### src/rtl/dc_param_sequencer_pkg.sv
// Shared types and constants for the ADC-to-duty-cycle parameter load path.
// Latency: n/a (types only).
// Backpressure: n/a. The same enums and codes are used by conc_logic.
package dc_seq_pkg;

  typedef enum logic [2:0] {
    IDLE = 3'd0,
    CONV = 3'd1,
    WAIT = 3'd2,
    LOAD = 3'd3,
    HOLD = 3'd4,
    DONE = 3'd5,
    ERR  = 3'd6
  } state_t;

  localparam logic [2:0] OP0     = 3'b000;
  localparam logic [2:0] OP1     = 3'b001;
  localparam logic [2:0] OP2     = 3'b010;
  localparam logic [2:0] OP3     = 3'b011;
  localparam logic [2:0] OP4     = 3'b100;
  localparam logic [2:0] OP5     = 3'b101;
  localparam logic [2:0] OP6     = 3'b110;
  // Any op value of OP_FAIL makes conc_logic fall back to its default timings.
  localparam logic [2:0] OP_FAIL = 3'b111;

  localparam logic [1:0] SW_HON  = 2'b00;
  localparam logic [1:0] SW_LON  = 2'b01;
  localparam logic [1:0] SW_DT   = 2'b10;

endpackage

### src/rtl/dc_param_sequencer_if.sv
// Bundles the start/ADC handshake and the conc_logic load bus of the sequencer.
// Latency: n/a (wiring only).
// Backpressure: none. The ADC answers with a one-cycle adc_done pulse, and conc_logic takes one valid pulse per field.
//   master: sequencer view. It drives adc_start, ADC_res, op, switch, valid, busy, done and error.
//   slave : environment view. It drives start, op_cfg, adc_done and adc_data.
interface dc_param_sequencer_if #(
  parameter int ADC_width = 8
);
  logic                 start;
  logic [2:0]           op_cfg;
  logic                 adc_start;
  logic                 adc_done;
  logic [ADC_width-1:0] adc_data;
  logic [ADC_width-1:0] ADC_res;
  logic [2:0]           op;
  logic [1:0]           switch;
  logic                 valid;
  logic                 busy;
  logic                 done;
  logic                 error;

  modport master (
    input  start, op_cfg, adc_done, adc_data,
    output adc_start, ADC_res, op, switch, valid, busy, done, error
  );

  modport slave (
    output start, op_cfg, adc_done, adc_data,
    input  adc_start, ADC_res, op, switch, valid, busy, done, error
  );
endinterface

### src/rtl/dc_param_sequencer_timer.sv
// ADC conversion timeout counter. It is cleared while a conversion is requested and counts while the sequencer waits.
// Latency: o_expired is decoded from the count register, so it is valid in the cycle in which the count reaches TO_CYCLES.
// Backpressure: none. The count saturates at TO_CYCLES and holds there until the next clear.
//   clk, rst   : clock and asynchronous active-high reset
//   i_clear    : force the count to zero (takes priority over i_enable)
//   i_enable   : increment the count by one
//   o_expired  : the count equals TO_CYCLES
module dc_seq_timer #(
  parameter int TO_CYCLES = 255
) (
  input  logic clk,
  input  logic rst,
  input  logic i_clear,
  input  logic i_enable,
  output logic o_expired
);
  localparam int W = $clog2(TO_CYCLES + 1);

  logic [W-1:0] r_timer;

  assign o_expired = (r_timer == W'(TO_CYCLES));

  always_ff @(posedge clk or posedge rst) begin
    if (rst) begin
      r_timer <= '0;
    end else if (i_clear) begin
      r_timer <= '0;
    end else if (i_enable && !o_expired) begin
      r_timer <= r_timer + 1'b1;
    end
  end
endmodule

### src/rtl/dc_param_sequencer.sv
// Runs three SAR conversions per start request and loads the results into conc_logic in the order H_on, L_on, DeadTime.
// Latency: start to adc_start is 1 clk, adc_done to valid is 1 clk, valid to the next adc_start is 2 clk. With a zero-wait ADC, start to done is 13 clk.
// Backpressure: a start request while busy is dropped, and adc_done outside WAIT is ignored. A conversion that takes too long aborts through ERR.
//   clk, rst : clock and asynchronous active-high reset
//   bus      : start/op_cfg/ADC handshake inputs and the conc_logic load outputs (master modport)
module dc_param_sequencer
  import dc_seq_pkg::*;
#(
  parameter int ADC_width = 8,
  parameter int TO_CYCLES = 255
) (
  input  logic                  clk,
  input  logic                  rst,
  dc_param_sequencer_if.master  bus
);

  state_t               r_state,   w_state_nxt;
  logic [ADC_width-1:0] r_adc_res, w_adc_res_nxt;
  logic [2:0]           r_op,      w_op_nxt;
  logic [1:0]           r_switch,  w_switch_nxt;
  logic                 r_error,   w_error_nxt;
  logic                 w_expired;

  dc_seq_timer #(.TO_CYCLES(TO_CYCLES)) u_timer (
    .clk      (clk),
    .rst      (rst),
    .i_clear  (r_state == CONV),
    .i_enable (r_state == WAIT),
    .o_expired(w_expired)
  );

  always_ff @(posedge clk or posedge rst) begin
    if (rst) begin
      r_state   <= IDLE;
      r_adc_res <= '0;
      r_op      <= OP0;
      r_switch  <= SW_HON;
      r_error   <= 1'b0;
    end else begin
      r_state   <= w_state_nxt;
      r_adc_res <= w_adc_res_nxt;
      r_op      <= w_op_nxt;
      r_switch  <= w_switch_nxt;
      r_error   <= w_error_nxt;
    end
  end

  always_comb begin
    w_state_nxt   = r_state;
    w_adc_res_nxt = r_adc_res;
    w_op_nxt      = r_op;
    w_switch_nxt  = r_switch;
    w_error_nxt   = r_error;
    unique case (r_state)
      IDLE: begin
        if (bus.start) begin
          if (bus.op_cfg != OP_FAIL) begin
            w_op_nxt     = bus.op_cfg;
            w_switch_nxt = SW_HON;
            w_error_nxt  = 1'b0;
            w_state_nxt  = CONV;
          end else begin
            w_op_nxt    = OP_FAIL;
            w_error_nxt = 1'b1;
            w_state_nxt = ERR;
          end
        end
      end
      CONV: w_state_nxt = WAIT;
      WAIT: begin
        // When a conversion result and the timeout arrive in the same cycle, the result is used.
        if (bus.adc_done) begin
          w_adc_res_nxt = bus.adc_data;
          w_state_nxt   = LOAD;
        end else if (w_expired) begin
          w_op_nxt    = OP_FAIL;
          w_error_nxt = 1'b1;
          w_state_nxt = ERR;
        end
      end
      LOAD: w_state_nxt = HOLD;
      // conc_logic samples on valid delayed by one clk, so the bus stays unchanged for one more cycle.
      HOLD: begin
        if (r_switch == SW_DT) begin
          w_state_nxt = DONE;
        end else begin
          w_switch_nxt = r_switch + 2'd1;
          w_state_nxt  = CONV;
        end
      end
      DONE: w_state_nxt = IDLE;
      // OP_FAIL is shown for exactly one cycle so that conc_logic reverts to its defaults. The op code is then cleared.
      ERR: begin
        w_op_nxt    = OP0;
        w_state_nxt = IDLE;
      end
      default: w_state_nxt = IDLE;
    endcase
  end

  assign bus.adc_start = (r_state == CONV);
  assign bus.valid     = (r_state == LOAD);
  assign bus.done      = (r_state == DONE);
  assign bus.busy      = (r_state != IDLE);
  assign bus.ADC_res   = r_adc_res;
  assign bus.op        = r_op;
  assign bus.switch    = r_switch;
  assign bus.error     = r_error;

endmodule

### src/flat_wrapper.sv
// flat-port wrapper written by rule: the top's interface ports become plain ports
module dc_param_sequencer_flat import dc_seq_pkg::*;
#(
  parameter int ADC_width = 8,
  parameter int TO_CYCLES = 255
)
  (clk, rst, bus_start, bus_op_cfg, bus_adc_done, bus_adc_data, bus_adc_start, bus_ADC_res, bus_op, bus_switch, bus_valid, bus_busy, bus_done, bus_error);
  dc_param_sequencer_if #(.ADC_width(ADC_width)) bus_i ();
  input  logic clk;
  input  logic rst;
  input wire logic [$bits(bus_i.start)-1:0] bus_start;
  input wire logic [$bits(bus_i.op_cfg)-1:0] bus_op_cfg;
  input wire logic [$bits(bus_i.adc_done)-1:0] bus_adc_done;
  input wire logic [$bits(bus_i.adc_data)-1:0] bus_adc_data;
  output wire logic [$bits(bus_i.adc_start)-1:0] bus_adc_start;
  output wire logic [$bits(bus_i.ADC_res)-1:0] bus_ADC_res;
  output wire logic [$bits(bus_i.op)-1:0] bus_op;
  output wire logic [$bits(bus_i.switch)-1:0] bus_switch;
  output wire logic [$bits(bus_i.valid)-1:0] bus_valid;
  output wire logic [$bits(bus_i.busy)-1:0] bus_busy;
  output wire logic [$bits(bus_i.done)-1:0] bus_done;
  output wire logic [$bits(bus_i.error)-1:0] bus_error;
  assign bus_i.start = bus_start;
  assign bus_i.op_cfg = bus_op_cfg;
  assign bus_i.adc_done = bus_adc_done;
  assign bus_i.adc_data = bus_adc_data;
  assign bus_adc_start = bus_i.adc_start;
  assign bus_ADC_res = bus_i.ADC_res;
  assign bus_op = bus_i.op;
  assign bus_switch = bus_i.switch;
  assign bus_valid = bus_i.valid;
  assign bus_busy = bus_i.busy;
  assign bus_done = bus_i.done;
  assign bus_error = bus_i.error;
  dc_param_sequencer #(.ADC_width(ADC_width), .TO_CYCLES(TO_CYCLES)) u_core (.clk(clk), .rst(rst), .bus(bus_i));
endmodule
### config.mk
export PLATFORM = asap7
export DESIGN_NAME = dc_param_sequencer_flat
export DESIGN_NICKNAME = d
export VERILOG_FILES = /design/src/rtl/dc_param_sequencer_pkg.sv /design/src/rtl/dc_param_sequencer_if.sv /design/src/rtl/dc_param_sequencer_timer.sv /design/src/rtl/dc_param_sequencer.sv /design/src/flat_wrapper.sv
export SDC_FILE = /design/constraint.sdc
export NUM_CORES = 1
export LEC_CHECK = 0
export BUFFER_PORTS_ARGS = -buffer_cell BUFx2_ASAP7_75t_R
export CAP_MARGIN = 40
export CORE_MARGIN = 1.2
export CORE_UTILIZATION = 59
export CORNER = BC
export CTS_CLUSTER_DIAMETER = 50
export CTS_CLUSTER_SIZE = 28
export DETAILED_ROUTE_END_ITERATION = 12
export GPL_TIMING_DRIVEN = 0
export HOLD_SLACK_MARGIN = 8.0
export PLACE_DENSITY = 0.86
export SYNTH_ARGS = -nofsm -noshare
export SYNTH_HDL_FRONTEND = slang
export SYNTH_SLANG_ARGS = --single-unit
### constraint.sdc
# times in ps, capacitances in fF
create_clock -name clk -period 250 [get_ports clk]
set_input_delay 12.5 -clock clk [delete_from_list [all_inputs] [get_ports clk]]
set_output_delay 12.5 -clock clk [all_outputs]
set_load 0.5 [all_outputs]
==> run_results.csv, run 1 <==
group,metric,value,unit
status,status,"finished clean",
cts,cts.clk_slew.worst_paths,31,ps
logic_synthesis,synth_largest_area_cell,"DFFASRHQNx1",
critical_path,critPathKind,"reg2reg",
grt,grt_overflow,0,
sta,skew,3.95,ps
die,core-area,33.4,µm²
cts,cts_tree,"built",
place,pre_cts_slack,69.7,ps
critical_path,crit_path_end_kind,"flop",
grt,top_usage_layer,"M3",
grt,track_usage,8.08,%
logic_synthesis,ys_types,33,
routing,via_per_inst,6.36,
routing,firstDrtPassIters,2,
cts,clk_path_buf_depth,2,
sta,drv_slew,0,
cts,postCtsSetupBuffers,0,
sta,fin_crit,201,ps
routing,ant_nets,0,
sta,fmax,4.98,GHz
sta,hold_violations,0,
logic_synthesis,syn_area_per_cell,0.141,µm²
routing,vias,1699,
die,start_util,63.2,%
critical_path,crit_path_start_kind,"flop",
sta,rsz0062_at_grt,"false",
sta,tightest_slew,149,ps
die,die_y,8.38,µm
power_and_ir_drop,powerDensity,30800,nW/µm²
grt,gr-usage-m4,1.96,%
place,dpl.hpwl,316,µm
finish,area_delta_synth_final,29.2,%
routing,wirelength,440,µm
cts,cts_buffers,3,
place,port_buffers,32,
grt,gr-usage-m2,17.5,%
sta,relSlewSlack,53.3,%
sta,period_share,80.4,%
flow_run,max-cap-violations,0,
grt,grt_pass1_vias,1584,
logic_synthesis,ys_seq_elements,25,
cts,root_buffer,"BUFx2",
finish,nNetsFinal,241,
routing,drt_iter0_drc,45,
place,routabilityCongestion,0.464,
routing,wire_per_inst,1.65,µm
cts,ctsHtreeMaxLevel,1,
cts,hold_buffers,15,
logic_synthesis,netlist_instances,150,
cts,clk_latency,37,ps
sta,fin_ws,49.0,ps
routing,drc,0,
logic_synthesis,ys_seq_area_share,45.0,%
die,die_area,70.2,µm²
logic_synthesis,yosys_warnings,1,
grt,grt_max_degree,26,
logic_synthesis,netlist_area,21.1,µm²
min_path,hp-class,"in2async",
sta,setup_viol,0,
critical_path,crit_required,274,ps
logic_synthesis,ys_top_cells_by_area,"DFFASRHQNx1 (45%), OA21x2 (8.2%), INVx1 (4.8%)",
power_and_ir_drop,peakVddDrop,23.8,mV
die,fp-row-count,21,
critical_path,cp_max_fo,7,
cts,clkSinkCount,25,
logic_synthesis,yosys.area.top_type_share,45.0,%
critical_path,worstPathArrival,225,ps
power_and_ir_drop,p_leak,13.5,nW
die,die_w,8.38,µm
finish,drive_gt1_share,46.2,%
finish,n_antenna_cell,0,
grt,grt_pass1_wl,729,µm
grt,grtUsagem3,17.7,%
cts,postCtsResizedCells,0,
die,ios,33,
sta,finalSetupTns,0,ps
==> per-layer routing <==
layer / vias to the layer above / routed length, µm
M7: - / 0
M6: 0 / 0
M5: 0 / 19
M4: 20 / 53
M3: 140 / 224
M2: 895 / 142
M1: 644 / -
==> worst max-delay path: stages, from the launching register on <==
cell         delay [ps]
DFFASRHQNx1          56
OR4x1                32
BUFx6f               16
OR3x1                28
NAND2x1              14
OA222x2              26
BUFx2                13
==> registers in the layout, summed over array words and instances (netlist names) <==
| name | flops |
|---|---|
| u_core.bus.op | 3 |
| u_core.r_state | 3 |
| u_core.bus.switch | 2 |
| u_core.bus.ADC_res | 8 |
| u_core.u_timer.r_timer | 8 |
| u_core.bus.error | 1 |
==> where the power goes <==
| part | internal [mW] | switching, mW | leakage (nW) |
|---|---|---|---|
| registers | 0.231 | 0.0346 | 2.84 |
| logic | 0.260 | 0.227 | 10.3 |
| clock network | 0.0436 | 0.0444 | 0.359 |
| total | 0.534 | 0.306 | 13.5 |
==> cells in the final DEF, fill, tap and decap left out, drive strengths merged <==
| cell type | n |
|---|---|
| BUF | 57 |
| DFFASRHQN | 25 |
| TIEHI | 25 |
| INV | 24 |
| OA21 | 17 |
| OR3 | 12 |
| OR2 | 11 |
| AO21 | 8 |
| AND3 | 6 |
| OR4 | 5 |
| NOR2 | 4 |
| OA211 | 4 |
| OAI21 | 4 |
| AOI21 | 3 |
| AO22 | 3 |
| AND5 | 3 |
| NAND2 | 3 |
| AND4 | 3 |
| NOR3 | 2 |
| AND2 | 2 |
| NAND3 | 1 |
| AO211 | 1 |
| AO32 | 1 |
| OA222 | 1 |
==> cells in the mapped netlist <==
cell	number
DFFASRHQNx1	25
INVx1	23
OA21x2	17
OR2x2	11
OR3x1	9
AO21x1	7
AND3x1	5
OR4x1	5
NOR2x1	4
OA211x2	4
OAI21x1	4
AND5x1	3
AO22x2	3
AOI21x1	3
BUFx6f	3
AND2x2	2
AND4x1	2
BUFx2	2
NAND2x1	2
NOR3x1	2
OR3x2	2
AND3x2	1
AND4x2	1
AO211x2	1
AO21x2	1
AO32x1	1
BUFx3	1
INVx2	1
NAND2x2	1
NAND3x1	1
OA222x2	1
OR3x4	1
TIEHIx1	1
==> final cells by class <==
type	count	area, µm²
timing repair buffer	47	3.43
clock buffer	4	0.452
sequential	25	9.48
tie	25	1.09
inverter	24	1.06
buffer	6	0.671
multi-input combinational	94	9.83
tap	42	1.22
fill	150	6.14
==> metrics by stage <==
step | cell area (µm²) | total power, mW | cells | hold WS (ps) | utilization [%]
after floorplan | 22.1 | 0.639 | 174 | 18.8 | -
after global routing | 27.2 | 0.870 | 267 | 9.40 | 81.6
after CTS | 27.2 | 0.836 | 267 | 9.35 | 81.6
after global placement | 25.7 | 0.732 | 248 | 34.8 | 77.0
after detailed placement | 25.7 | 0.741 | 248 | 35.0 | 77.0
final | 27.2 | 0.839 | 267 | 7.43 | 81.6
==> final timing paths <==
path,slack [ps],cells past startpoint,from,to
hold / removal,7,2,rst,u_core.bus.ADC_res[7]$_DFFE_PP0P_
setup / recovery,49,6,u_core.u_timer.r_timer[1]$_DFFE_PP0P_,u_core.r_state[0]$_DFFE_PP0P_
hold reg to reg,45,1,u_core.u_timer.r_timer[4]$_DFFE_PP0P_,u_core.u_timer.r_timer[4]$_DFFE_PP0P_
min in group clk,10,4,bus_adc_data[6],u_core.bus.ADC_res[6]$_DFFE_PP0P_
max in group asynchronous,216,2,rst,u_core.bus.op[2]$_DFFE_PP0P_
setup reg to reg,49,6,u_core.u_timer.r_timer[1]$_DFFE_PP0P_,u_core.r_state[0]$_DFFE_PP0P_
==> logic make-up (layout without fill, tap and decap cells) <==
kind of cell	count (synthesis)	in the layout	synth area share [%]
AND/OR/NAND/NOR	52	52	24.3
AO/OA/AOI/OAI	42	42	22.3
buffers and inverters	30	81	8.23
flip-flops	25	25	45.0
other	1	25	0.207
(Power assumes the default switching activity.)
==> run 2, diff against run 1 <==
--- a/config.mk
+++ b/config.mk
@@ -8,14 +8,14 @@
 export BUFFER_PORTS_ARGS = -buffer_cell BUFx2_ASAP7_75t_R
 export CAP_MARGIN = 40
 export CORE_MARGIN = 1.2
-export CORE_UTILIZATION = 59
+export CORE_UTILIZATION = 50
 export CORNER = BC
 export CTS_CLUSTER_DIAMETER = 50
 export CTS_CLUSTER_SIZE = 28
 export DETAILED_ROUTE_END_ITERATION = 12
 export GPL_TIMING_DRIVEN = 0
 export HOLD_SLACK_MARGIN = 8.0
-export PLACE_DENSITY = 0.86
+export PLACE_DENSITY = 0.77
 export SYNTH_ARGS = -nofsm -noshare
 export SYNTH_HDL_FRONTEND = slang
 export SYNTH_SLANG_ARGS = --single-unit
==> constraint.sdc (replaced) <==
# times in ps, capacitances in fF
create_clock -name clk -period 170 [get_ports clk]
set_input_delay 8.5 -clock clk [delete_from_list [all_inputs] [get_ports clk]]
set_output_delay 8.5 -clock clk [all_outputs]
set_load 0.5 [all_outputs]
==> run_results.csv, run 2 (synthesized netlist as in run 1, its figures left out) <==
group,metric,value,unit
status,status,"finished, violations left",
status,violations,"negative setup slack",
sta,fin_crit,177,ps
routing,m2Wirelength,155,µm
routing,drc,0,
finish,nNetsFinal,266,
power_and_ir_drop,p_leak,16.0,nW
critical_path,critPathKind,"reg2reg",
routing,via_per_inst,6.17,
sta,drv_slew,0,
routing,vias,1825,
sta,relSlewSlack,53.9,%
critical_path,crit_path_start_kind,"flop",
sta,period_share,104,%
die,core-area,39.9,µm²
finish,fin_util,75.0,%
critical_path,crit_required,195,ps
sta,fmax,5.64,GHz
cts,ctsHtreeMaxLevel,1,
sta,fin_ws,-7.16,ps
sta,rsz0062_at_grt,"true",
grt,grt_overflow,0,
sta,skew,4.32,ps
routing,wl_m3,245,µm
power_and_ir_drop,powerDensity,44300,nW/µm²
place,port_buffers,32,
die,fp-row-count,23,
critical_path,crit_path_end_kind,"flop",
routing,wire_per_inst,1.56,µm
finish,n_fill_cell,182,
critical_path,rr_startpoint,"u_core.r_state[0]$_DFFE_PP0P_",
finish,drive_gt1_share,54.0,%
power_and_ir_drop,peakVddDrop,16.7,mV
place,dpl.hpwl,317,µm
finish,layout_common_cells,"BUFx2 (59), DFFASRHQNx1 (25), TIEHIx1 (25), INVx1 (20), OA21x2 (17)",
sta,tightest_slew,148,ps
finish,area_delta_synth_final,41.9,%
die,die_w,8.89,µm
routing,drt_iter0_drc,55,
cts,clk_latency,39,ps
die,ios,33,
cts,root_buffer,"BUFx2",
finish,n_antenna_cell,0,
critical_path,worstPathArrival,203,ps
cts,clk_path_buf_depth,2,
cts,clkSinkCount,25,
finish,multi_input_area,10.2,µm²
routing,wl_m4,45,µm
critical_path,crit_start,"u_core.r_state[0]$_DFFE_PP0P_",
grt,grt_pass1_wl,770,µm
routing,firstDrtPassIters,2,
routing,ant_nets,0,
finish,regArea,9.48,µm²
sta,hold_violations,0,
die,start_util,52.8,%
grt,grt_max_degree,26,
cts,cts_buffers,3,
flow_run,max-cap-violations,0,
place,pre_cts_slack,-9.79,ps
grt,grt_pass1_vias,1768,
sta,setup_viol,13,
die,die_y,8.89,µm
grt,track_usage,7.49,%
cts,cts_tree,"built",
critical_path,cp_max_fo,4,
min_path,hp-class,"in2reg",
min_path,min_from,"bus_op_cfg[0]",
die,die_area,79.1,µm²
place,routabilityCongestion,0.514,
routing,wirelength,463,µm
cts,cts.clk_slew.worst_paths,35,ps
finish,final_common_cell,"BUFx2",
==> run 2: cell count changes in the layout (fill, tap and decap cells not counted), sizes merged <==
cell / previous run / this run
BUF: 57 / 81
INV: 24 / 25
==> run 2: worst max-delay path, stage by stage (launching register included) <==
cell and delay, ps:
DFFASRHQNx1 56, BUFx6f 19, BUFx6f 13, NAND3x2 13, OR2x2 20, OA211x2 23, AO22x2 17
==> run 2: final cells by class <==
type	instances	area share [%]
flip-flops and latches	25	31.7
multi-input cells	94	34.0
inverters	24	3.90
clock inverters	1	0.341
repair buffers	73	19.0
plain buffers	5	2.24
clock buffers	3	0.731
tie cells	25	3.65
well taps	46	4.48
==> run 2: per-stage QoR <==
step	hold WS [ps]	setup TNS (ps)	area (µm²)	instances	total power [mW]
2_1_floorplan	14.8	-3.64	22.1	174	0.939
3_3_place_gp	31.0	-32.6	25.8	252	1.08
3_5_place_dp	31.7	-46.2	25.8	252	1.09
4_1_cts	8.57	-39.7	29.6	292	1.31
5_1_grt	8.15	-100	29.9	296	1.37
6_report	10.2	-50.8	29.9	296	1.32
==> run 2: timing repair <==
item                                    in CTS  in global routing
endpoints found under the setup margin      15                 18
hold buffers                                24                  1
pin swaps                                    5                  9
gates resized for setup                     14                  2
setup buffers                               12                  3
gates cloned                                 1                  0
hold endpoints to repair                    39                  1
==> run 2: report_power, final <==
group,switching [mW],leakage (nW),internal [mW]
logic,0.375,12.9,0.468
clock network,0.0738,0.212,0.0298
registers,0.0386,2.84,0.339
==> run 2: worst paths after layout <==
check / slack (ps) / end / depth (start not counted)
setup / recovery: -7 / u_core.bus.op[2]$_DFFE_PP0P_ / 6
hold / removal: 10 / u_core.bus.op[0]$_DFFE_PP0P_ / 4
setup reg to reg: -7 / u_core.bus.op[2]$_DFFE_PP0P_ / 6
hold reg to reg: 46 / u_core.u_timer.r_timer[4]$_DFFE_PP0P_ / 1
max in group asynchronous: 130 / u_core.bus.switch[0]$_DFFE_PP0P_ / 3
min in group asynchronous: 14 / u_core.bus.ADC_res[2]$_DFFE_PP0P_ / 3
==> run 2: layer usage <==
layer  vias to the layer above  share of wire, %  global-route usage (%)
M1                         692                 -                       -
M2                         964                33                    15.2
M3                         142                53                    16.8
M4                          27               9.7                    1.84
M5                           0               3.9                    2.41
M6                           0                 0                       0
M7                           -                 0                       0
